<file path="src/rtl/fpu_pkg.sv">
// fpu_pkg: opcodes, FSM states, flag indices and operand bundle
// shared by the FPU issue stage.
package fpu_pkg;

  localparam logic [3:0] OP_ADD = 4'h0;
  localparam logic [3:0] OP_SUB = 4'h1;
  localparam logic [3:0] OP_MUL = 4'h2;
  localparam logic [3:0] OP_DIV = 4'h3;
  localparam logic [3:0] OP_NOP = 4'hF;

  typedef logic [1:0] state_t;
  localparam state_t ST_IDLE  = 2'd0;
  localparam state_t ST_ISSUE = 2'd1;
  localparam state_t ST_WAIT  = 2'd2;
  localparam state_t ST_RESP  = 2'd3;

  localparam int FLG_EXC = 0;
  localparam int FLG_OVF = 1;
  localparam int FLG_UNF = 2;

  typedef struct packed {
    logic [31:0] a;
    logic [31:0] b;
    logic [3:0]  op;
  } fp_cmd_t;

  function automatic logic op_legal(
    input logic [3:0] op
  );
    return (op == OP_ADD) || (op == OP_SUB) ||
           (op == OP_MUL) || (op == OP_DIV);
  endfunction

endpackage

</file>
<file path="src/rtl/fpu_issue_ctrl_if.sv">
// fpu_issue_if: command and response valid/ready channels
// of the FPU issue stage.
interface fpu_issue_if #(
  parameter int TAG_W = 4
) ();

  logic             cmd_valid;
  logic             cmd_ready;
  logic [31:0]      cmd_a;
  logic [31:0]      cmd_b;
  logic [3:0]       cmd_op;
  logic [TAG_W-1:0] cmd_tag;

  logic             rsp_valid;
  logic             rsp_ready;
  logic [31:0]      rsp_data;
  logic [2:0]       rsp_flags;
  logic [TAG_W-1:0] rsp_tag;

  modport master (
    output cmd_valid, cmd_a, cmd_b,
    output cmd_op, cmd_tag, rsp_ready,
    input  cmd_ready, rsp_valid,
    input  rsp_data, rsp_flags, rsp_tag
  );

  modport slave (
    input  cmd_valid, cmd_a, cmd_b,
    input  cmd_op, cmd_tag, rsp_ready,
    output cmd_ready, rsp_valid,
    output rsp_data, rsp_flags, rsp_tag
  );

endinterface

</file>
<file path="src/rtl/fpu_issue_ctrl_fifo.sv">
// fpu_cmd_fifo: circular command buffer, DEPTH a power of two,
// pointers carry one extra wrap bit to tell full from empty.
module fpu_cmd_fifo #(
  parameter int DEPTH = 4,
  parameter int W     = 8
) (
  input  logic         Clk,
  input  logic         RstN,
  input  logic         push_i,
  input  logic [W-1:0] data_i,
  input  logic         pop_i,
  output logic [W-1:0] data_o,
  output logic         full_o,
  output logic         empty_o
);

  localparam int AW = $clog2(DEPTH);

  logic [W-1:0] mem_q [DEPTH];
  logic [AW:0]  wr_q;
  logic [AW:0]  rd_q;
  logic         do_push;
  logic         do_pop;

  assign empty_o = (wr_q == rd_q);
  assign full_o  = (wr_q[AW] != rd_q[AW]) &&
                   (wr_q[AW-1:0] == rd_q[AW-1:0]);
  assign data_o  = mem_q[rd_q[AW-1:0]];
  assign do_push = push_i & ~full_o;
  assign do_pop  = pop_i & ~empty_o;

  always_ff @(posedge Clk or negedge RstN) begin
    if (!RstN) begin
      wr_q <= '0;
      rd_q <= '0;
    end else begin
      if (do_push) wr_q <= wr_q + 1'b1;
      if (do_pop)  rd_q <= rd_q + 1'b1;
    end
  end

  always_ff @(posedge Clk) begin
    if (do_push) mem_q[wr_q[AW-1:0]] <= data_i;
  end

endmodule

</file>
<file path="src/rtl/fpu_issue_ctrl.sv">
// fpu_issue_ctrl: turns the free-running FPU core port into a
// flow-controlled transaction port. Option: FPU_ISSUE_STATS_EN.
module fpu_issue_ctrl
  import fpu_pkg::*;
#(
  parameter int DEPTH = 4,
  parameter int TAG_W = 4
) (
  input  logic        Clk,
  input  logic        RstN,
  fpu_issue_if.slave  bus,
  output logic [31:0] core_a,
  output logic [31:0] core_b,
  output logic [3:0]  core_op,
  input  logic [31:0] core_result,
  input  logic        core_exc,
  input  logic        core_ovf,
  input  logic        core_unf
`ifdef FPU_ISSUE_STATS_EN
  ,
  output logic [15:0] stat_issued,
  output logic [15:0] stat_exc
`endif
);

  typedef struct packed {
    fp_cmd_t          f;
    logic [TAG_W-1:0] tag;
  } cmd_t;

  cmd_t             push_d;
  cmd_t             head;
  cmd_t             op_q;
  cmd_t             op_d;
  logic             full;
  logic             empty;
  logic             push;
  logic             load;
  logic             rdy_q;
  state_t           state_q;
  state_t           state_d;
  logic [31:0]      data_q;
  logic [31:0]      data_d;
  logic [2:0]       flags_q;
  logic [2:0]       flags_d;
  logic [TAG_W-1:0] rtag_q;
  logic [TAG_W-1:0] rtag_d;
  logic             st_idle;
  logic             st_issue;
  logic             st_wait;
  logic             st_resp;
  logic             drive;

  assign push_d = {bus.cmd_a, bus.cmd_b,
                   bus.cmd_op, bus.cmd_tag};

  assign bus.cmd_ready = rdy_q & ~full;
  assign push = bus.cmd_valid & bus.cmd_ready;

  fpu_cmd_fifo #(
    .DEPTH (DEPTH),
    .W     ($bits(cmd_t))
  ) u_fifo (
    .Clk     (Clk),
    .RstN    (RstN),
    .push_i  (push),
    .data_i  (push_d),
    .pop_i   (load),
    .data_o  (head),
    .full_o  (full),
    .empty_o (empty)
  );

  assign st_idle  = (state_q == ST_IDLE);
  assign st_issue = (state_q == ST_ISSUE);
  assign st_wait  = (state_q == ST_WAIT);
  assign st_resp  = (state_q == ST_RESP);

  always_comb begin
    state_d = state_q;
    op_d    = op_q;
    data_d  = data_q;
    flags_d = flags_q;
    rtag_d  = rtag_q;
    load    = 1'b0;
    unique case (1'b1)
      st_idle: load = ~empty;
      st_issue: state_d = ST_WAIT;
      st_wait: begin
        state_d          = ST_RESP;
        data_d           = core_result;
        flags_d[FLG_EXC] = core_exc;
        flags_d[FLG_OVF] = core_ovf;
        flags_d[FLG_UNF] = core_unf;
        rtag_d           = op_q.tag;
      end
      st_resp: begin
        if (bus.rsp_ready) begin
          load = ~empty;
          if (empty) state_d = ST_IDLE;
        end
      end
      default: state_d = ST_IDLE;
    endcase
    // illegal opcodes bypass the core and answer at once
    if (load) begin
      op_d = head;
      if (op_legal(head.f.op)) begin
        state_d = ST_ISSUE;
      end else begin
        state_d          = ST_RESP;
        data_d           = '0;
        flags_d          = '0;
        flags_d[FLG_EXC] = 1'b1;
        rtag_d           = head.tag;
      end
    end
  end

  always_ff @(posedge Clk or negedge RstN) begin
    if (!RstN) begin
      rdy_q   <= 1'b0;
      state_q <= ST_IDLE;
      op_q    <= '0;
      data_q  <= '0;
      flags_q <= '0;
      rtag_q  <= '0;
    end else begin
      rdy_q   <= 1'b1;
      state_q <= state_d;
      op_q    <= op_d;
      data_q  <= data_d;
      flags_q <= flags_d;
      rtag_q  <= rtag_d;
    end
  end

  assign drive   = st_issue | st_wait;
  assign core_a  = drive ? op_q.f.a : '0;
  assign core_b  = drive ? op_q.f.b : '0;
  assign core_op = drive ? op_q.f.op : OP_NOP;

  assign bus.rsp_valid = st_resp;
  assign bus.rsp_data  = data_q;
  assign bus.rsp_flags = flags_q;
  assign bus.rsp_tag   = rtag_q;

`ifdef FPU_ISSUE_STATS_EN
  logic        hs;
  logic [15:0] issued_q;
  logic [15:0] exc_q;

  assign hs = st_resp & bus.rsp_ready;

  always_ff @(posedge Clk or negedge RstN) begin
    if (!RstN) begin
      issued_q <= '0;
      exc_q    <= '0;
    end else if (hs) begin
      if (issued_q != 16'hFFFF)
        issued_q <= issued_q + 1'b1;
      if (flags_q[FLG_EXC] && exc_q != 16'hFFFF)
        exc_q <= exc_q + 1'b1;
    end
  end

  assign stat_issued = issued_q;
  assign stat_exc    = exc_q;
`endif

endmodule

</file>
<file path="src/flat_wrapper.sv">
// flat-port wrapper written by rule: the top's interface ports become plain ports
module fpu_issue_ctrl_flat import fpu_pkg::*;
#(
  parameter int DEPTH = 4,
  parameter int TAG_W = 4
)
  (Clk, RstN, core_a, core_b, core_op, core_result, core_exc, core_ovf, core_unf, bus_cmd_valid, bus_cmd_a, bus_cmd_b, bus_cmd_op, bus_cmd_tag, bus_rsp_ready, bus_cmd_ready, bus_rsp_valid, bus_rsp_data, bus_rsp_flags, bus_rsp_tag);
  fpu_issue_if #(.TAG_W(TAG_W)) bus_i ();
  input  logic Clk;
  input  logic RstN;
  output logic [31:0] core_a;
  output logic [31:0] core_b;
  output logic [3:0] core_op;
  input  logic [31:0] core_result;
  input  logic core_exc;
  input  logic core_ovf;
  input  logic core_unf;
  input wire logic [$bits(bus_i.cmd_valid)-1:0] bus_cmd_valid;
  input wire logic [$bits(bus_i.cmd_a)-1:0] bus_cmd_a;
  input wire logic [$bits(bus_i.cmd_b)-1:0] bus_cmd_b;
  input wire logic [$bits(bus_i.cmd_op)-1:0] bus_cmd_op;
  input wire logic [$bits(bus_i.cmd_tag)-1:0] bus_cmd_tag;
  input wire logic [$bits(bus_i.rsp_ready)-1:0] bus_rsp_ready;
  output wire logic [$bits(bus_i.cmd_ready)-1:0] bus_cmd_ready;
  output wire logic [$bits(bus_i.rsp_valid)-1:0] bus_rsp_valid;
  output wire logic [$bits(bus_i.rsp_data)-1:0] bus_rsp_data;
  output wire logic [$bits(bus_i.rsp_flags)-1:0] bus_rsp_flags;
  output wire logic [$bits(bus_i.rsp_tag)-1:0] bus_rsp_tag;
  assign bus_i.cmd_valid = bus_cmd_valid;
  assign bus_i.cmd_a = bus_cmd_a;
  assign bus_i.cmd_b = bus_cmd_b;
  assign bus_i.cmd_op = bus_cmd_op;
  assign bus_i.cmd_tag = bus_cmd_tag;
  assign bus_i.rsp_ready = bus_rsp_ready;
  assign bus_cmd_ready = bus_i.cmd_ready;
  assign bus_rsp_valid = bus_i.rsp_valid;
  assign bus_rsp_data = bus_i.rsp_data;
  assign bus_rsp_flags = bus_i.rsp_flags;
  assign bus_rsp_tag = bus_i.rsp_tag;
  fpu_issue_ctrl #(.DEPTH(DEPTH), .TAG_W(TAG_W)) u_core (.Clk(Clk), .RstN(RstN), .bus(bus_i), .core_a(core_a), .core_b(core_b), .core_op(core_op), .core_result(core_result), .core_exc(core_exc), .core_ovf(core_ovf), .core_unf(core_unf));
endmodule
</file>
<file path="config.mk">
export PLATFORM = asap7
export DESIGN_NAME = fpu_issue_ctrl_flat
export DESIGN_NICKNAME = d
export VERILOG_FILES = /design/src/rtl/fpu_pkg.sv /design/src/rtl/fpu_issue_ctrl_if.sv /design/src/rtl/fpu_issue_ctrl_fifo.sv /design/src/rtl/fpu_issue_ctrl.sv /design/src/flat_wrapper.sv
export SDC_FILE = /design/constraint.sdc
export NUM_CORES = 1
export LEC_CHECK = 0
export ABC_AREA = 0
export BUFFER_PORTS_ARGS = -buffer_cell BUFx2_ASAP7_75t_R
export CAP_MARGIN = 20
export CORE_UTILIZATION = 50
export CORNER = WC
export DETAILED_ROUTE_END_ITERATION = 8
export PLACE_DENSITY = 0.71
export SLEW_MARGIN = 20
export SYNTH_ARGS = -nofsm -noshare
export SYNTH_HDL_FRONTEND = slang
export SYNTH_HIERARCHICAL = 1
export SYNTH_MINIMUM_KEEP_SIZE = 0
export SYNTH_SLANG_ARGS = --single-unit
</file>
<file path="constraint.sdc">
# times in ps, capacitances in fF
create_clock -name Clk -period 631 [get_ports Clk]
set_input_delay 126.2 -clock Clk [delete_from_list [all_inputs] [get_ports Clk]]
set_output_delay 126.2 -clock Clk [all_outputs]
set_load 2 [all_outputs]
</file>
<file path="asap7_excerpts/config.mk">
# Some lines of asap7/config.mk
# A value set with ?= is a default, which the design's own settings replace.
export DONT_USE_CELLS          = *x1p*_ASAP7* *xp*_ASAP7*
export DONT_USE_CELLS          += SDF* ICG*
export MIN_ROUTING_LAYER       ?= M2
export MIN_CLK_ROUTING_LAYER   ?= M4
export MAX_ROUTING_LAYER       ?= M7
</file>
<file path="asap7_excerpts/tech.lef">
# Some lines of asap7/lef/asap7_tech_1x_201209.lef
LAYER M1
  TYPE ROUTING ;
  DIRECTION VERTICAL ;
  PITCH 0.036 ;
  WIDTH 0.018 ;
END M1
LAYER M2
  TYPE ROUTING ;
  DIRECTION HORIZONTAL ;
  WIDTH 0.018 ;
  PITCH 0.045 0.036 ;
END M2
LAYER M3
  TYPE ROUTING ;
  DIRECTION VERTICAL ;
  PITCH 0.036 ;
  WIDTH 0.018 ;
END M3
LAYER M4
  TYPE ROUTING ;
  DIRECTION HORIZONTAL ;
  PITCH 0.048 ;
  WIDTH 0.024 ;
END M4
LAYER M5
  TYPE ROUTING ;
  DIRECTION VERTICAL ;
  PITCH 0.048 ;
  WIDTH 0.024 ;
END M5
LAYER M6
  TYPE ROUTING ;
  DIRECTION HORIZONTAL ;
  PITCH 0.064 ;
  WIDTH 0.032 ;
END M6
LAYER M7
  TYPE ROUTING ;
  DIRECTION VERTICAL ;
  PITCH 0.064 ;
  WIDTH 0.032 ;
  TYPE ROUTING ;
  DIRECTION VERTICAL ;
END M7
# Some lines of asap7/lef/asap7sc7p5t_28_R_1x_220121a.lef
SITE asap7sc7p5t
  CLASS CORE ;
  SIZE 0.054 BY 0.270 ;
END asap7sc7p5t
</file>
<file path="asap7_excerpts/setRC.tcl">
# Some lines of asap7/setRC.tcl
# Resistance in kohm and capacitance in fF, per um of wire. Final timing uses extracted values instead.
set_layer_rc -layer M2 -resistance 4.62311E-02 -capacitance 1.84542E-01
set_layer_rc -layer M3 -resistance 3.63251E-02 -capacitance 1.53955E-01
set_layer_rc -layer M4 -resistance 2.03083E-02 -capacitance 1.89434E-01
set_layer_rc -layer M5 -resistance 1.93005E-02 -capacitance 1.71593E-01
set_layer_rc -layer M6 -resistance 1.18619E-02 -capacitance 1.76146E-01
set_layer_rc -layer M7 -resistance 1.25311E-02 -capacitance 1.47030E-01
set_wire_rc -signal -resistance 3.23151E-02 -capacitance 1.73323E-01
set_wire_rc -clock -resistance 5.13971E-02 -capacitance 1.44549E-01
</file>
<file path="asap7_excerpts/cells.lib">
/* Parts of the Liberty data used for synthesis and timing (excerpt, values as in the source). It
   holds, for a selection of cell families, the type with the most total area after synthesis of the
   first run. It also covers part of the worst setup path after layout of the first run. Some of
   that path's arcs have their delay table, in full. Of an arc's conditions, only those that set its
   delay on the path are kept. All files have the units and conditions of the first. Everything else
   is left out. */
/* asap7/lib/NLDM/asap7sc7p5t_AO_RVT_SS_nldm_211120.lib.gz */
library (asap7sc7p5t_AO_RVT_SS_nldm_211120) {
  delay_model : table_lookup;
  capacitive_load_unit (1,ff);
  leakage_power_unit : "1pW";
  time_unit : "1ps";
  voltage_unit : "1V";
  nom_temperature : 100;
  nom_voltage : 0.63;
  operating_conditions (PVT_0P63V_100C) {
    process : 1;
    temperature : 100;
    voltage : 0.63;
  }
  lu_table_template (delay_template_7x7_x1) {
    variable_1 : input_net_transition;
    variable_2 : total_output_net_capacitance;
  }
  cell (AO21x1_ASAP7_75t_R) {
    area : 0.08748;
    leakage_power () {
      value : 1595.57;
    }
    pin (Y) {
      direction : output;
      function : "(A1 * A2) + (B)";
      max_capacitance : 46.08;
      timing () {
        related_pin : "B";
        timing_sense : positive_unate;
        timing_type : combinational;
        when : "(!A1 * A2)";
        cell_rise (delay_template_7x7_x1) {
          index_1 ("5, 10, 20, 40, 80, 160, 320");
          index_2 ("0.72, 1.44, 2.88, 5.76, 11.52, 23.04, 46.08");
          values ( \
            "19.6543, 24.6058, 34.0038, 52.509, 89.3497, 162.938, 310.063", \
            "21.4816, 26.4092, 35.837, 54.3619, 91.2158, 164.803, 311.894", \
            "25.0036, 29.9268, 39.3891, 57.9067, 94.7838, 168.369, 315.478", \
            "30.6768, 35.6699, 45.143, 63.7159, 100.612, 174.238, 321.329", \
            "38.6171, 43.681, 53.1996, 71.8767, 108.809, 182.415, 329.525", \
            "49.503, 54.7643, 64.3441, 82.9674, 120.145, 193.583, 340.705", \
            "64.017, 69.8778, 79.7196, 98.3889, 135.352, 209.259, 356.42" \
          );
        }
      }
    }
    pin (A1) {
      direction : input;
      capacitance : 0.514506;
      rise_capacitance : 0.514506;
      fall_capacitance : 0.50706;
    }
    pin (A2) {
      direction : input;
      capacitance : 0.528252;
      rise_capacitance : 0.528014;
      fall_capacitance : 0.528252;
    }
    pin (B) {
      direction : input;
      capacitance : 0.529141;
      rise_capacitance : 0.525341;
      fall_capacitance : 0.529141;
    }
  }
}
/* asap7/lib/NLDM/asap7sc7p5t_OA_RVT_SS_nldm_211120.lib.gz */
library (asap7sc7p5t_OA_RVT_SS_nldm_211120) {
  lu_table_template (delay_template_7x7_x1) {
    variable_1 : input_net_transition;
    variable_2 : total_output_net_capacitance;
  }
  cell (OA211x2_ASAP7_75t_R) {
    area : 0.11664;
    pin (Y) {
      direction : output;
      function : "(A1 * B * C) + (A2 * B * C)";
      max_capacitance : 92.16;
      timing () {
        related_pin : "B";
        timing_sense : positive_unate;
        timing_type : combinational;
        when : "(A1 * !A2 * C)";
        cell_rise (delay_template_7x7_x1) {
          index_1 ("5, 10, 20, 40, 80, 160, 320");
          index_2 ("1.44, 2.88, 5.76, 11.52, 23.04, 46.08, 92.16");
          values ( \
            "38.8606, 45.3558, 56.3004, 75.8177, 113.157, 187.057, 334.455", \
            "40.259, 46.7814, 57.7156, 77.2451, 114.58, 188.487, 335.882", \
            "42.9015, 49.4173, 60.3467, 79.8734, 117.222, 191.123, 338.524", \
            "48.0849, 54.5806, 65.5004, 85.0264, 122.377, 196.284, 343.685", \
            "56.939, 63.5229, 74.5486, 94.1304, 131.513, 205.408, 352.821", \
            "69.511, 76.3504, 87.5727, 107.378, 145.106, 218.968, 366.325", \
            "85.0829, 92.5913, 104.281, 124.368, 161.913, 236.003, 383.517" \
          );
        }
      }
    }
    pin (A1) {
      direction : input;
      capacitance : 0.452518;
      rise_capacitance : 0.450054;
      fall_capacitance : 0.452518;
    }
    pin (A2) {
      direction : input;
      capacitance : 0.481403;
      rise_capacitance : 0.481403;
      fall_capacitance : 0.480953;
    }
    pin (B) {
      direction : input;
      capacitance : 0.364942;
      rise_capacitance : 0.364942;
      fall_capacitance : 0.359935;
    }
    pin (C) {
      direction : input;
      capacitance : 0.375156;
      rise_capacitance : 0.375156;
      fall_capacitance : 0.368269;
    }
  }
}
/* asap7/lib/NLDM/asap7sc7p5t_SEQ_RVT_SS_nldm_220123.lib */
library (asap7sc7p5t_SEQ_RVT_SS_nldm_220123) {
  lu_table_template (delay_template_7x7) {
    variable_1 : input_net_transition;
    variable_2 : total_output_net_capacitance;
  }
  cell (DFFASRHQNx1_ASAP7_75t_R) {
    area : 0.37908;
    pin (QN) {
      direction : output;
      function : "IQN";
      max_capacitance : 46.08;
      timing () {
        related_pin : "CLK";
        timing_sense : non_unate;
        timing_type : rising_edge;
        cell_rise (delay_template_7x7) {
          index_1 ("5, 10, 20, 40, 80, 160, 320");
          index_2 ("0.72, 1.44, 2.88, 5.76, 11.52, 23.04, 46.08");
          values ( \
            "75.4111, 83.5419, 97.0244, 119.339, 158.132, 232.379, 380.235", \
            "77.2531, 85.3986, 98.8772, 121.191, 159.987, 234.236, 382.081", \
            "80.9714, 89.1247, 102.605, 124.919, 163.711, 237.961, 385.814", \
            "87.9139, 96.0466, 109.524, 131.846, 170.7, 245.036, 392.446", \
            "98.813, 106.946, 120.426, 142.748, 181.592, 255.913, 403.476", \
            "114.235, 122.371, 135.837, 158.144, 196.988, 271.286, 418.959", \
            "135.732, 143.872, 157.338, 179.663, 218.5, 292.651, 440.443" \
          );
        }
      }
    }
    pin (CLK) {
      direction : input;
      capacitance : 0.433982;
      rise_capacitance : 0.433982;
      fall_capacitance : 0.433396;
    }
    pin (D) {
      direction : input;
      capacitance : 0.527811;
      rise_capacitance : 0.527811;
      fall_capacitance : 0.521693;
    }
    pin (RESETN) {
      direction : input;
      capacitance : 0.704025;
      rise_capacitance : 0.704025;
      fall_capacitance : 0.701066;
    }
    pin (SETN) {
      direction : input;
      capacitance : 1.02641;
      rise_capacitance : 1.02641;
      fall_capacitance : 1.0259;
    }
    ff (IQN,IQNN) {
      clear : "!SETN";
      clocked_on : "CLK";
      next_state : "!D";
      preset : "!RESETN";
    }
  }
  cell (DFFHQNx1_ASAP7_75t_R) {
    area : 0.2916;
    leakage_power () {
      value : 3148.24;
    }
    pin (QN) {
      direction : output;
      function : "IQN";
      max_capacitance : 46.08;
    }
    pin (CLK) {
      direction : input;
      capacitance : 0.446638;
      rise_capacitance : 0.446567;
      fall_capacitance : 0.446638;
    }
    pin (D) {
      direction : input;
      capacitance : 0.524726;
      rise_capacitance : 0.524726;
      fall_capacitance : 0.518657;
    }
    ff (IQN,IQNN) {
      clocked_on : "CLK";
      next_state : "!D";
    }
  }
}
/* asap7/lib/NLDM/asap7sc7p5t_SIMPLE_RVT_SS_nldm_211120.lib.gz */
library (asap7sc7p5t_SIMPLE_RVT_SS_nldm_211120) {
  cell (AND3x1_ASAP7_75t_R) {
    area : 0.08748;
    leakage_power () {
      value : 1507.8;
    }
    pin (Y) {
      direction : output;
      function : "(A * B * C)";
      max_capacitance : 46.08;
    }
    pin (A) {
      direction : input;
      capacitance : 0.548668;
      rise_capacitance : 0.547046;
      fall_capacitance : 0.548668;
    }
    pin (B) {
      direction : input;
      capacitance : 0.511133;
      rise_capacitance : 0.511133;
      fall_capacitance : 0.501984;
    }
    pin (C) {
      direction : input;
      capacitance : 0.510343;
      rise_capacitance : 0.510343;
      fall_capacitance : 0.499426;
    }
  }
}
</file>
# [The excerpt's cells in the synthesized netlist of the first run]
[synth_cells_by_type] cell_type="DFFHQNx1" n=288 area_um2=83.981
[synth_cells_by_type] cell_type="DFFASRHQNx1" n=120 area_um2=45.490
[synth_cells_by_type] cell_type="AO21x1" n=335 area_um2=29.306
[synth_cells_by_type] cell_type="AND3x1" n=221 area_um2=19.333
[synth_cells_by_type] cell_type="OA211x2" n=110 area_um2=12.830
[synth_cells_by_type] cell_type="types not in the excerpt (26)" n=1162 area_um2=93.225
[synth_cells_by_type] cell_type="all cells" n=2236 area_um2=284.164

# [Cell delays on the worst setup path of the routed design of the first run]
# Loads are pin plus wire capacitance. Wire resistance can move a delay away from a plain table lookup.
[layout_path_start] path_kind="flip-flop to flip-flop" launch_clock_arrival_ps=132.4
[layout_arcs] cell_type="DFFASRHQNx1" arc="CLK->QN" edges="rise->rise" wire_delay_in_ps=0.0 input_transition_ps=23.2 output_load_fF=2.62 arc_delay_ps=101.2
[layout_arcs] cell_type="BUFx6f" arc="A->Y" edges="rise->rise" wire_delay_in_ps=0.2 input_transition_ps=59.0 output_load_fF=74.37 arc_delay_ps=101.3
[layout_arcs] cell_type="NAND2x1" arc="A->Y" edges="rise->fall" wire_delay_in_ps=13.5 input_transition_ps=208.2 output_load_fF=0.45 arc_delay_ps=27.0
[layout_arcs] cell_type="OA211x2" arc="B->Y" edges="fall->fall" wire_delay_in_ps=0.0 input_transition_ps=32.8 output_load_fF=0.57 arc_delay_ps=58.3
[layout_arcs] cell_type="AO21x1" arc="B->Y" edges="fall->fall" wire_delay_in_ps=0.0 input_transition_ps=22.2 output_load_fF=2.31 arc_delay_ps=44.8
[layout_arcs] cell_type="NOR2x1" arc="A->Y" edges="fall->rise" wire_delay_in_ps=0.2 input_transition_ps=32.6 output_load_fF=4.79 arc_delay_ps=47.5
[layout_arcs] cell_type="AO21x1" arc="B->Y" edges="rise->rise" wire_delay_in_ps=0.6 input_transition_ps=77.9 output_load_fF=0.64 arc_delay_ps=37.6
[layout_arcs] cell_type="BUFx3" arc="A->Y" edges="rise->rise" wire_delay_in_ps=0.0 input_transition_ps=17.3 output_load_fF=22.73 arc_delay_ps=66.8
[layout_arcs] cell_type="OA211x2" arc="B->Y" edges="rise->rise" wire_delay_in_ps=14.6 input_transition_ps=130.6 output_load_fF=0.92 arc_delay_ps=62.4
[layout_capture] arrival_ps=708.6 required_time_ps=733.0 slack_ps=24.4

==> results of run 1 <==
-- power by group --
group          switching [mW]  leakage [nW]  internal [mW]  total [mW]
logic                   0.830          1940          0.890        1.72
clock network           0.211           201          0.236       0.447
registers               0.156          1140           1.12        1.28
total                    1.20          3280           2.25        3.45
-- worst register-to-register path: stages, from the launching register on --
cell and delay (ps):
DFFASRHQNx1 101, BUFx6f 101, NAND2x1 40, OA211x2 58, AO21x1 45, NOR2x1 48
AO21x1 38, BUFx3 67, OA211x2 77
-- metal layers --
metal / share of wire [%] / vias to the layer above
M6: 0 / 0
M3: 48 / 1027
M2: 39 / 10530
M1: - / 7493
M5: 3.1 / 0
M4: 9.0 / 148
M7: 0 / -
-- logic make-up after synthesis --
logic type / count (synthesis)
compound gates: 671
buf+inv: 542
other cells: 2
xor+xnor: 10
flops: 408
simple gates: 603
-- placed cells by master (no fill, tap or decap), types with 2 or more instances in the layout --
master | Yosys | routed
BUFx3 | 34 | 7
AND3x1 | 221 | 221
XNOR2x2 | 6 | 6
XOR2x2 | 3 | 3
DFFHQNx1 | 288 | 288
TIEHIx1 | 2 | 121
BUFx2 | 128 | 246
OA21x2 | 76 | 76
DFFASRHQNx1 | 120 | 120
OR4x1 | 2 | 2
INVx3 | 0 | 3
NOR2x1 | 153 | 153
NAND2x2 | 2 | 2
BUFx6f | 15 | 12
OA211x2 | 110 | 110
BUFx4 | 0 | 2
BUFx8 | 0 | 3
BUFx4f | 20 | 4
INVx5 | 0 | 2
INVx1 | 333 | 333
BUFx16f | 0 | 22
AOI211x1 | 3 | 3
OR2x2 | 2 | 2
OR3x1 | 3 | 3
AO21x1 | 335 | 335
AO21x2 | 135 | 135
BUFx5 | 0 | 11
AOI21x1 | 8 | 8
NAND2x1 | 151 | 151
AND2x2 | 69 | 69
-- worst min-delay path by stage --
stage,cells past startpoint,end
floorplan,1,u_core/u_fifo/mem_q[1][51]
global placement,1,u_core/u_fifo/mem_q[1][51]
detailed placement,1,u_core/u_fifo/mem_q[2][51]
CTS,1,u_core/op_q[23]
global route,1,u_core/op_q[23]
finish,1,u_core/op_q[23]
-- metrics by stage --
stage	cell area, um^2	power [mW]	std cells	util, %
6_report	306.1	3.450	2637	54.84
4_1_cts	305.9	3.454	2635	54.81
5_1_grt	306.1	3.575	2637	54.84
2_1_floorplan	289.4	2.859	2355	-
3_5_place_dp	296.0	3.013	2592	53.04
3_3_place_gp	295.7	2.987	2590	52.98
-- registers in the layout, summed over array words and instances (netlist names) --
name and flops:
u_core/bus.rsp_tag 4, u_core/u_fifo/mem_q 288, u_core/bus.rsp_data 32, u_core/u_fifo/wr_q 3
u_core/rdy_q 1, u_core/u_fifo/rd_q 3, u_core/bus.rsp_flags 3, u_core/state_q 2
u_core/op_q 72
-- what timing repair did --
action / 4_1_cts / 5_1_grt
pin swaps: 1 / 1
gates resized for setup: 2 / 2
endpoints found under the setup margin: 26 / 51
setup buffers: 0 / 2
-- area by class of cell --
class / instances / share of cell area [%]
clock inverter: 7 / 0.2763
tie: 121 / 1.729
multi-input combinational: 1284 / 39.29
sequential: 408 / 42.30
inverter: 334 / 4.792
tap: 174 / 1.658
clock buffer: 36 / 2.929
timing repair buffer: 273 / 7.026
==> key figures, run 1 <==
Status
  – Outcome: completed

Place
  – Port buffer count: 219
  – Setup WS pre-CTS: 28.35 ps
  – Final Wtd Congestion: 0.5742
  – Dpl hpwl: 3.767 mm

Pwr
  – Pwr per Cell Area: 11270 nW/um^2
  – VDD IR max: 4.208 mV
  – Pleak: 3280 nW

STA
  – Worst setup slack after layout: 24.38 ps
  – RSZ-0062 raised after global routing: no
  – Slew Limit Fails: 0
  – Slew Limit Headroom: 25.02%
  – Final Skew: 14.46 ps
  – Final hold viol count: 0
  – Total negative slack: 0 ps
  – Final number of setup-violating endpoints: 0
  – Peak Freq: 1.648 GHz
  – Hold_ws: 20.29 ps
  – Worst Tran Pin Value: 239.9 ps
  – Min Tclk post-route: 606.6 ps
  – Tcrit/Tclk final: 96.14%

CTS
  – Clock Pin Slew Worst Setup and Hold Paths: 24 ps
  – CTS tree: done
  – Total CTS buffers: 24
  – Clock buffer depth: 3
  – Worst-Skew Late Latency: 137 ps
  – Clock Tree Root: BUFx8
  – CTS Sinks: 408
  – H-tree levels: 1
  – Number of buffers inserted by hold repair at cts: 0

Synthesis
  – Compound-Gate Fraction of Synth Area: 23.14%
  – Synth Instances: 2236
  – Synth area leaders: DFFHQNx1, DFFASRHQNx1, AO21x1
  – Cell variety after synth: 31
  – Post-synth top area cell: DFFHQNx1
  – Mapped Avg Cell Area: 0.1271 um^2
  – Asr flop ratio synth: 29.41%
  – Yosys reg bits: 408
  – Sequential area share after synthesis: 45.56%
  – Ys flop type: DFFHQNx1
  – Simple-gate area share of the yosys netlist: 18.61%
  – Most instantiated cells after synthesis: AO21x1, INVx1, DFFHQNx1
  – Largest family of logic cells by synthesized area: compound AO/OA/AOI/OAI gates
  – Count leader, synth: AO21x1
  – Area fraction of the dominant cell type after synthesis: 29.55%
  – Synth Cell Area: 284.2 um^2
  – Synth warnings: 34
  – Xor/xnor share of the synthesized area: 0.5695%
  – Adder-cell share of the synthesized area: 0%

Worst setup path
  – Reg2Reg Launch Point: u_core/u_fifo/rd_q[1]
  – CP endpoint kind: flop
  – CP Depth: 8
  – Reg2Reg Capture Point: u_core/bus.rsp_data[31]
  – Worst Setup EP: u_core/bus.rsp_data[31]
  – Worst endpoint required time: 733 ps
  – R2R cell count: 8
  – CP max FO: 86
  – CP Launch Point: u_core/u_fifo/rd_q[1]
  – Reg-to-reg slack, setup: 24 ps
  – Critical path class: reg2reg
  – Crit-path slowest cell: BUFx6f
  – Crit-path cells: BUFx6f > NAND2x1 > OA211x2 > AO21x1 > NOR2x1 > AO21x1 > BUFx3 > OA211x2
  – Crit path DAT: 709 ps
  – Critical Path Start Type: flop
  – Worst path bufs/invs: 2
  – Crit-path max cell delay: 101 ps
  – CP delay by family, top: compound AO/OA/AOI/OAI gates

Routing
  – DRT Pass-1 Iters: 5
  – Routed vias: 19190
  – Avg Vias per Cell: 7.279
  – Iter 0 DRT Violations: 495
  – Post-route ant nets: 0
  – M3 WL: 2.923 mm
  – Final wirelength: 6.049 mm
  – M2 WL: 2.389 mm
  – DRC: 0
  – Routed wl M4: 547 um
  – WL per Instance: 2.294 um

Die
  – Num rows: 87
  – Die width: 25.84 um
  – CORE AREA: 558.1 um^2
  – Die H: 25.84 um
  – I/O Pins: 220
  – Starting Density: 50.91%
  – Die area: 667.7 um^2

Global routing
  – Largest net degree at the start of global routing: 89
  – Vias in the first global route: 17560
  – Grt peak-use layer: M2
  – First-pass GRT wire length: 9.276 mm
  – M2 GRT Util: 25.21%
  – Global-route usage over all layers: 10.55%
  – Global Route M3 Usage: 21.58%
  – M4 global-route usage: 2.333%
  – Gr ovfl total: 0

Cells and area
  – Seq. cell area: 129.5 um^2
  – N_diodes: 0
  – Area Growth Syn to Fin: 7.717%
  – Fillers: 2913
  – Footprint of the multi-input gates: 120.3 um^2
  – Share of cells above drive strength 1: 29.31%
  – Nets: 2557

Worst hold path
  – Hold Path Class: in2async

Run
  – Max_cap viols: 0
Power figures use the tool's default switching activity.
==> run 2, diff against run 1 <==
- GPL_TIMING_DRIVEN: not set -> 0
==> key figures, run 2 (synthesized netlist as in run 1, its figures left out) <==
CTS
  – CTS Sinks: 408 (unchanged)
  – Clock Tree Root: BUFx8 (unchanged)
  – Clock Pin Slew Worst Setup and Hold Paths: 24 ps (about the same)
  – Worst-Skew Late Latency: 138 ps (was 137 ps)
  – CTS tree: done (unchanged)
  – Total CTS buffers: 24 (unchanged)
  – Clock buffer depth: 3 (unchanged)
  – H-tree levels: 1 (unchanged)

Pwr
  – VDD IR max: 3.187 mV (was 4.208 mV)
  – Power, Total: 3.714 mW (was 3.450 mW)
  – Pwr per Cell Area: 11470 nW/um^2 (was 11270 nW/um^2)
  – Pleak: 3694 nW (was 3280 nW)

Worst setup path
  – R2R cell count: 10 (was 8)
  – Crit path DAT: 715 ps (was 709 ps)
  – Reg-to-reg slack, setup: 16 ps (was 24 ps)
  – Worst endpoint required time: 731 ps (was 733 ps)
  – Crit-path slowest cell: DFFASRHQNx1 (was BUFx6f)
  – CP delay by family, top: simple AND/OR/NAND/NOR gates (was compound AO/OA/AOI/OAI gates)
  – Worst path bufs/invs: 3 (was 2)
  – Crit-path max cell delay: 91 ps (was 101 ps)
  – Reg2Reg Launch Point: u_core/u_fifo/wr_q[1] (was u_core/u_fifo/rd_q[1])
  – CP max FO: 12 (was 86)
  – Most used cell, CP: BUFx4f
  – Reg2Reg Capture Point: u_core/u_fifo/rd_q[2] (was u_core/bus.rsp_data[31])
  – Critical Path Start Type: flop (unchanged)
  – Crit-path cells: BUFx4f > XOR2x1 > OR2x2 > NOR2x1 > OR4x1 > NAND2x1 > BUFx4f > BUFx3 > OA211x2 > XNOR2x2 (was BUFx6f > NAND2x1 > OA211x2 > AO21x1 > NOR2x1 > AO21x1 > BUFx3 > OA211x2)
  – CP Depth: 10 (was 8)
  – Critical path class: reg2reg (unchanged)
  – CP endpoint kind: flop (unchanged)

STA
  – Min Tclk post-route: 614.6 ps (was 606.6 ps)
  – Peak Freq: 1.627 GHz (was 1.648 GHz)
  – Worst setup slack after layout: 16.37 ps (was 24.38 ps)
  – Slew Limit Fails: 0 (unchanged)
  – Final number of setup-violating endpoints: 0 (unchanged)
  – Hold_ws: 16.71 ps (was 20.29 ps)
  – RSZ-0062 raised after global routing: no (unchanged)
  – Worst Tran Pin Value: 169.6 ps (was 239.9 ps)
  – Tcrit/Tclk final: 97.41% (was 96.14%)
  – Final Skew: 14.69 ps (was 14.46 ps)
  – Final hold viol count: 0 (unchanged)
  – Slew Limit Headroom: 47.01% (was 25.02%)

Routing
  – Routed wl M4: 680 um (was 547 um)
  – Post-route ant nets: 0 (unchanged)
  – M3 WL: 3.189 mm (was 2.923 mm)
  – DRC: 0 (unchanged)
  – M2 WL: 2.672 mm (was 2.389 mm)
  – Iter 0 DRT Violations: 383 (was 495)
  – Avg Vias per Cell: 7.247 (was 7.279)
  – WL per Instance: 2.400 um (was 2.294 um)
  – Routed vias: 20270 (was 19190)
  – DRT Pass-1 Iters: 4 (was 5)
  – Final wirelength: 6.713 mm (was 6.049 mm)

Place
  – Cell Area, Placed: 311.4 um^2 (was 296.0 um^2)
  – Port buffer count: 219 (unchanged)
  – Final Wtd Congestion: 0.5991 (was 0.5742)
  – Dpl hpwl: 4.827 mm (was 3.767 mm)
  – Setup WS pre-CTS: -36.39 ps (was 28.35 ps)

Cells and area
  – Nets: 2716 (was 2557)
  – Most common cell after layout, fill and taps aside: BUFx2 (was AO21x1)
  – Max reg flops: 288 (unchanged)
  – Area Growth Syn to Fin: 13.92% (was 7.717%)
  – N_diodes: 0 (unchanged)
  – Commonest non-fill, non-tap cells in the layout: BUFx2, AO21x1, INVx1, DFFHQNx1, AND3x1 (was AO21x1, INVx1, DFFHQNx1, BUFx2, AND3x1)
  – Share of cells above drive strength 1: 33.74% (was 29.31%)
  – Final core utilization: 58.00% (was 54.84%)
  – Design area: 323.7 um^2 (was 306.1 um^2)

Global routing
  – Largest net degree at the start of global routing: 54 (was 89)
  – Gr ovfl total: 0 (unchanged)
  – First-pass GRT wire length: 10.16 mm (was 9.276 mm)
  – Global-route usage over all layers: 11.81% (was 10.55%)
  – Vias in the first global route: 18520 (was 17560)

Die
  – Die area: 667.7 um^2 (unchanged)
  – CORE AREA: 558.1 um^2 (unchanged)
  – Starting Density: 50.91% (unchanged)
  – Die H: 25.84 um (unchanged)
  – Die width: 25.84 um (unchanged)
  – Num rows: 87 (unchanged)
  – I/O Pins: 220 (unchanged)

Status
  – Outcome: completed (unchanged)

Run
  – Max_cap viols: 0 (unchanged)

Worst hold path
  – Hold Path Class: in2async (unchanged)
-- run 2: per-layer routing --
| metal | global-route usage (%) | vias up |
|---|---|---|
| M1 | - | 7811 |
| M2 | 28.99 | 11010 |
| M3 | 23.91 | 1303 |
| M4 | 2.512 | 138 |
| M5 | 2.153 | 4 |
| M6 | 0 | 0 |
| M7 | 0 | - |
-- run 2: worst max-delay path by stage --
stage	slack [ps]	start	to
global placement	-31	u_core/u_fifo/rd_q[0]	u_core/bus.rsp_data[19]
floorplan	59	u_core/u_fifo/wr_q[0]	u_core/u_fifo/mem_q[0][51]
global route	0.9	u_core/state_q[1]	core_a[17]
CTS	4	u_core/state_q[1]	core_b[13]
detailed placement	-36	u_core/u_fifo/rd_q[0]	u_core/bus.rsp_data[23]
finish	16	u_core/u_fifo/wr_q[1]	u_core/u_fifo/rd_q[2]
-- run 2: where the power goes --
| part | internal [mW] | total (mW) | switching, mW |
|---|---|---|---|
| clock network | 0.291 | 0.509 | 0.217 |
| registers | 1.12 | 1.28 | 0.155 |
| logic | 1.01 | 1.93 | 0.909 |
-- run 2: timing repair --
item                                    in CTS  in global routing
hold endpoints to repair                    21                  0
setup buffers                                2                  1
pin swaps                                    0                  1
gates resized for setup                      9                 11
hold buffers                                 1                  0
endpoints found under the setup margin     121                112
-- run 2: through the flow --
| step | setup TNS, ps | std cells |
|---|---|---|
| after floorplan | 0 | 2355 |
| after global placement | -725.6 | 2748 |
| after detailed placement | -859.6 | 2750 |
| after CTS | 0 | 2796 |
| after global routing | 0 | 2797 |
| final | 0 | 2797 |
-- run 2: worst reg2reg max path, stage by stage (launching register included) --
cell and delay (ps):
DFFASRHQNx1 91, BUFx4f 43, XOR2x1 44, OR2x2 50, NOR2x1 46, OR4x1 64
NAND2x1 28, BUFx4f 47, BUFx3 55, OA211x2 67, XNOR2x2 45
-- run 2: final cells by class --
type,instances,area [um^2]
Sequential cell,408,129.5
Clock inverter,5,0.7144
Inverter,334,14.64
Clock buffer,39,10.91
Tap cell,174,5.074
Timing Repair Buffer,225,17.31
Buffer,207,19.97
Multi-Input combinational cell,1284,120.3
Tie cell,121,5.293
Fill cell,3002,234.4
==> run 3, diff against run 2 <==
- CORE_ASPECT_RATIO: not set -> 1.2
==> key figures, run 3 (synthesized netlist as in run 1, its figures left out) <==
STA
  – Total negative slack: 0 ps (unchanged)
  – Worst Tran Pin Value: 165.6 ps (was 169.6 ps)
  – Peak Freq: 1.631 GHz (was 1.627 GHz)
  – Worst setup slack after layout: 17.87 ps (was 16.37 ps)
  – Final number of setup-violating endpoints: 0 (unchanged)
  – Tcrit/Tclk final: 97.17% (was 97.41%)
  – Slew Limit Fails: 0 (unchanged)
  – Slew Limit Headroom: 48.23% (was 47.01%)
  – Final hold viol count: 0 (unchanged)
  – Final Skew: 14.60 ps (was 14.69 ps)
  – Min Tclk post-route: 613.1 ps (was 614.6 ps)

Pwr
  – Clk pwr share: 12.5% (was 13.7%)
  – Power, Total: 3.667 mW (was 3.714 mW)
  – Switching share of total power: 34.72% (was 34.48%)
  – Pwr per Cell Area: 11350 nW/um^2 (was 11470 nW/um^2)
  – P_sw: 1.273 mW (was 1.281 mW)
  – Flop pwr share: 34.9% (was 34.5%)
  – Internal power: 2.390 mW (was 2.430 mW)
  – Pleak: 3664 nW (was 3694 nW)
  – Comb power frac: 52.6% (was 51.9%)
  – VDD IR max: 4.815 mV (was 3.187 mV)

CTS
  – Total CTS buffers: 23 (was 24)
  – Clock Pin Slew Worst Setup and Hold Paths: 25 ps (was 24 ps)
  – Clock Tree Root: BUFx8 (unchanged)
  – CTS Sinks: 408 (unchanged)
  – Worst-Skew Late Latency: 135 ps (was 138 ps)
  – CTS tree: done (unchanged)
  – H-tree levels: 1 (unchanged)
  – Clock buffer depth: 3 (unchanged)

Die
  – Num rows: 96 (was 87)
  – CORE AREA: 562.7 um^2 (was 558.1 um^2)
  – I/O Pins: 220 (unchanged)
  – Die H: 28.11 um (was 25.84 um)
  – Starting Density: 50.50% (was 50.91%)
  – Die area: 668.0 um^2 (was 667.7 um^2)
  – Die width: 23.76 um (was 25.84 um)

Worst setup path
  – Critical path class: reg2reg (unchanged)
  – Reg2Reg Launch Point: u_core/u_fifo/wr_q[1] (unchanged)
  – Reg2Reg Capture Point: u_core/u_fifo/rd_q[2] (unchanged)
  – Crit path DAT: 711 ps (was 715 ps)
  – R2R cell count: 10 (unchanged)
  – Worst endpoint required time: 729 ps (was 731 ps)
  – CP Launch Point: u_core/u_fifo/wr_q[1] (unchanged)
  – Critical Path Start Type: flop (unchanged)
  – CP endpoint kind: flop (unchanged)
  – Reg-to-reg slack, setup: 18 ps (was 16 ps)
  – CP max FO: 12 (unchanged)

Cells and area
  – Max reg flops: 288 (unchanged)
  – Share of cells above drive strength 1: 33.75% (was 33.74%)
  – Nets: 2720 (was 2716)
  – Commonest non-fill, non-tap cells in the layout: BUFx2, AO21x1, INVx1, DFFHQNx1, AND3x1 (unchanged)
  – N_diodes: 0 (unchanged)
  – Area Growth Syn to Fin: 13.73% (was 13.92%)
  – Most common cell after layout, fill and taps aside: BUFx2 (unchanged)
  – Final std cells w/o fill: 2817 (was 2797)

Place
  – Dpl cells: 2768 (was 2750)
  – Dpl hpwl: 4.840 mm (was 4.827 mm)
  – Setup WS pre-CTS: -42.34 ps (was -36.39 ps)
  – Port buffer count: 219 (unchanged)
  – Final Wtd Congestion: 0.5777 (was 0.5991)

Routing
  – Avg Vias per Cell: 7.151 (was 7.247)
  – Post-route ant nets: 0 (unchanged)
  – Iter 0 DRT Violations: 413 (was 383)
  – Routed vias: 20150 (was 20270)
  – DRT Pass-1 Iters: 6 (was 4)
  – DRC: 0 (unchanged)
  – WL per Instance: 2.389 um (was 2.400 um)
  – Final wirelength: 6.730 mm (was 6.713 mm)

Run
  – Max_cap viols: 0 (unchanged)

Global routing
  – Largest net degree at the start of global routing: 57 (was 54)
  – Vias in the first global route: 18360 (was 18520)
  – Gr ovfl total: 0 (unchanged)
  – Global-route usage over all layers: 11.71% (was 11.81%)
  – First-pass GRT wire length: 10.06 mm (was 10.16 mm)

Status
  – Outcome: completed (unchanged)

Worst hold path
  – Hold Path Class: in2async (unchanged)
==> run 3: cell count changes in the layout (fill, tap and decap cells not counted), sizes merged <==
cell | before | now
INV | 338 | 340
==> run 3: power by group through the flow <==
stage | combinational [mW] | sequential, mW | clock [mW]
detailed placement | 1.89 | 1.30 | 0
CTS | 1.92 | 1.28 | 0.460
finish | 1.93 | 1.28 | 0.459
global placement | 1.88 | 1.30 | 0
global route | 2.02 | 1.29 | 0.477
floorplan | 1.57 | 1.29 | 0
==> run 3: area by class of cell <==
class | instances | area [um^2]
fill | 3096 | 239.5
inverter | 334 | 14.65
tap | 192 | 5.599
timing repair buffer | 230 | 17.69
buffer | 207 | 20.00
clock buffer | 34 | 9.273
tie | 121 | 5.293
multi-input combinational | 1284 | 120.4
sequential | 408 | 129.5
clock inverter | 7 | 0.8165
==> run 3: per-layer routing <==
| metal | GRT usage [%] | routed length [um] | up-vias |
|---|---|---|---|
| M1 | - | - | 7818 |
| M2 | 27.83 | 2576 | 10980 |
| M3 | 24.36 | 3308 | 1204 |
| M4 | 2.545 | 665 | 142 |
| M5 | 2.346 | 179 | 4 |
| M6 | 0 | 1 | 0 |
| M7 | 0 | 0 | - |
==> run 3: stage by stage <==
step | hold slack (ps) | utilization, % | area (um^2)
after global placement | 79.84 | 55.26 | 310.9
after CTS | 15.28 | 57.33 | 322.6
after global routing | 11.61 | 57.44 | 323.2
after floorplan | 76.99 | - | 289.4
final | 17.98 | 57.44 | 323.2
after detailed placement | 79.84 | 55.43 | 311.9
==> run 3: worst max-delay path: stages, from the launching register on <==
cell	delay, ps
DFFASRHQNx1	86
BUFx4f	40
XOR2x1	40
OR2x2	52
NOR2x2	31
OR4x1	82
NAND2x1	37
BUFx3	61
BUFx3	61
OA211x2	47
XNOR2x2	34
==> run 3: how the worst max path moves through the flow <==
stage                            endpoint  slack (ps)  depth (start not counted)
6_report            u_core/u_fifo/rd_q[2]          18                         10
3_3_place_gp      u_core/bus.rsp_data[20]         -45                         10
5_1_grt        u_core/u_fifo/mem_q[0][11]        -0.5                         11
2_1_floorplan  u_core/u_fifo/mem_q[0][51]          59                         11
3_5_place_dp      u_core/bus.rsp_data[18]         -42                         10
4_1_cts           u_core/bus.rsp_data[23]         0.9                         12
==> run 3: what timing repair did <==
item | CTS | global route
resized for setup | 11 | 11
hold buffers | 1 | 0
hold endpoints to repair | 20 | 0
endpoints found under the setup margin | 126 | 107
setup buffers | 4 | 4
pin swaps | 1 | 2
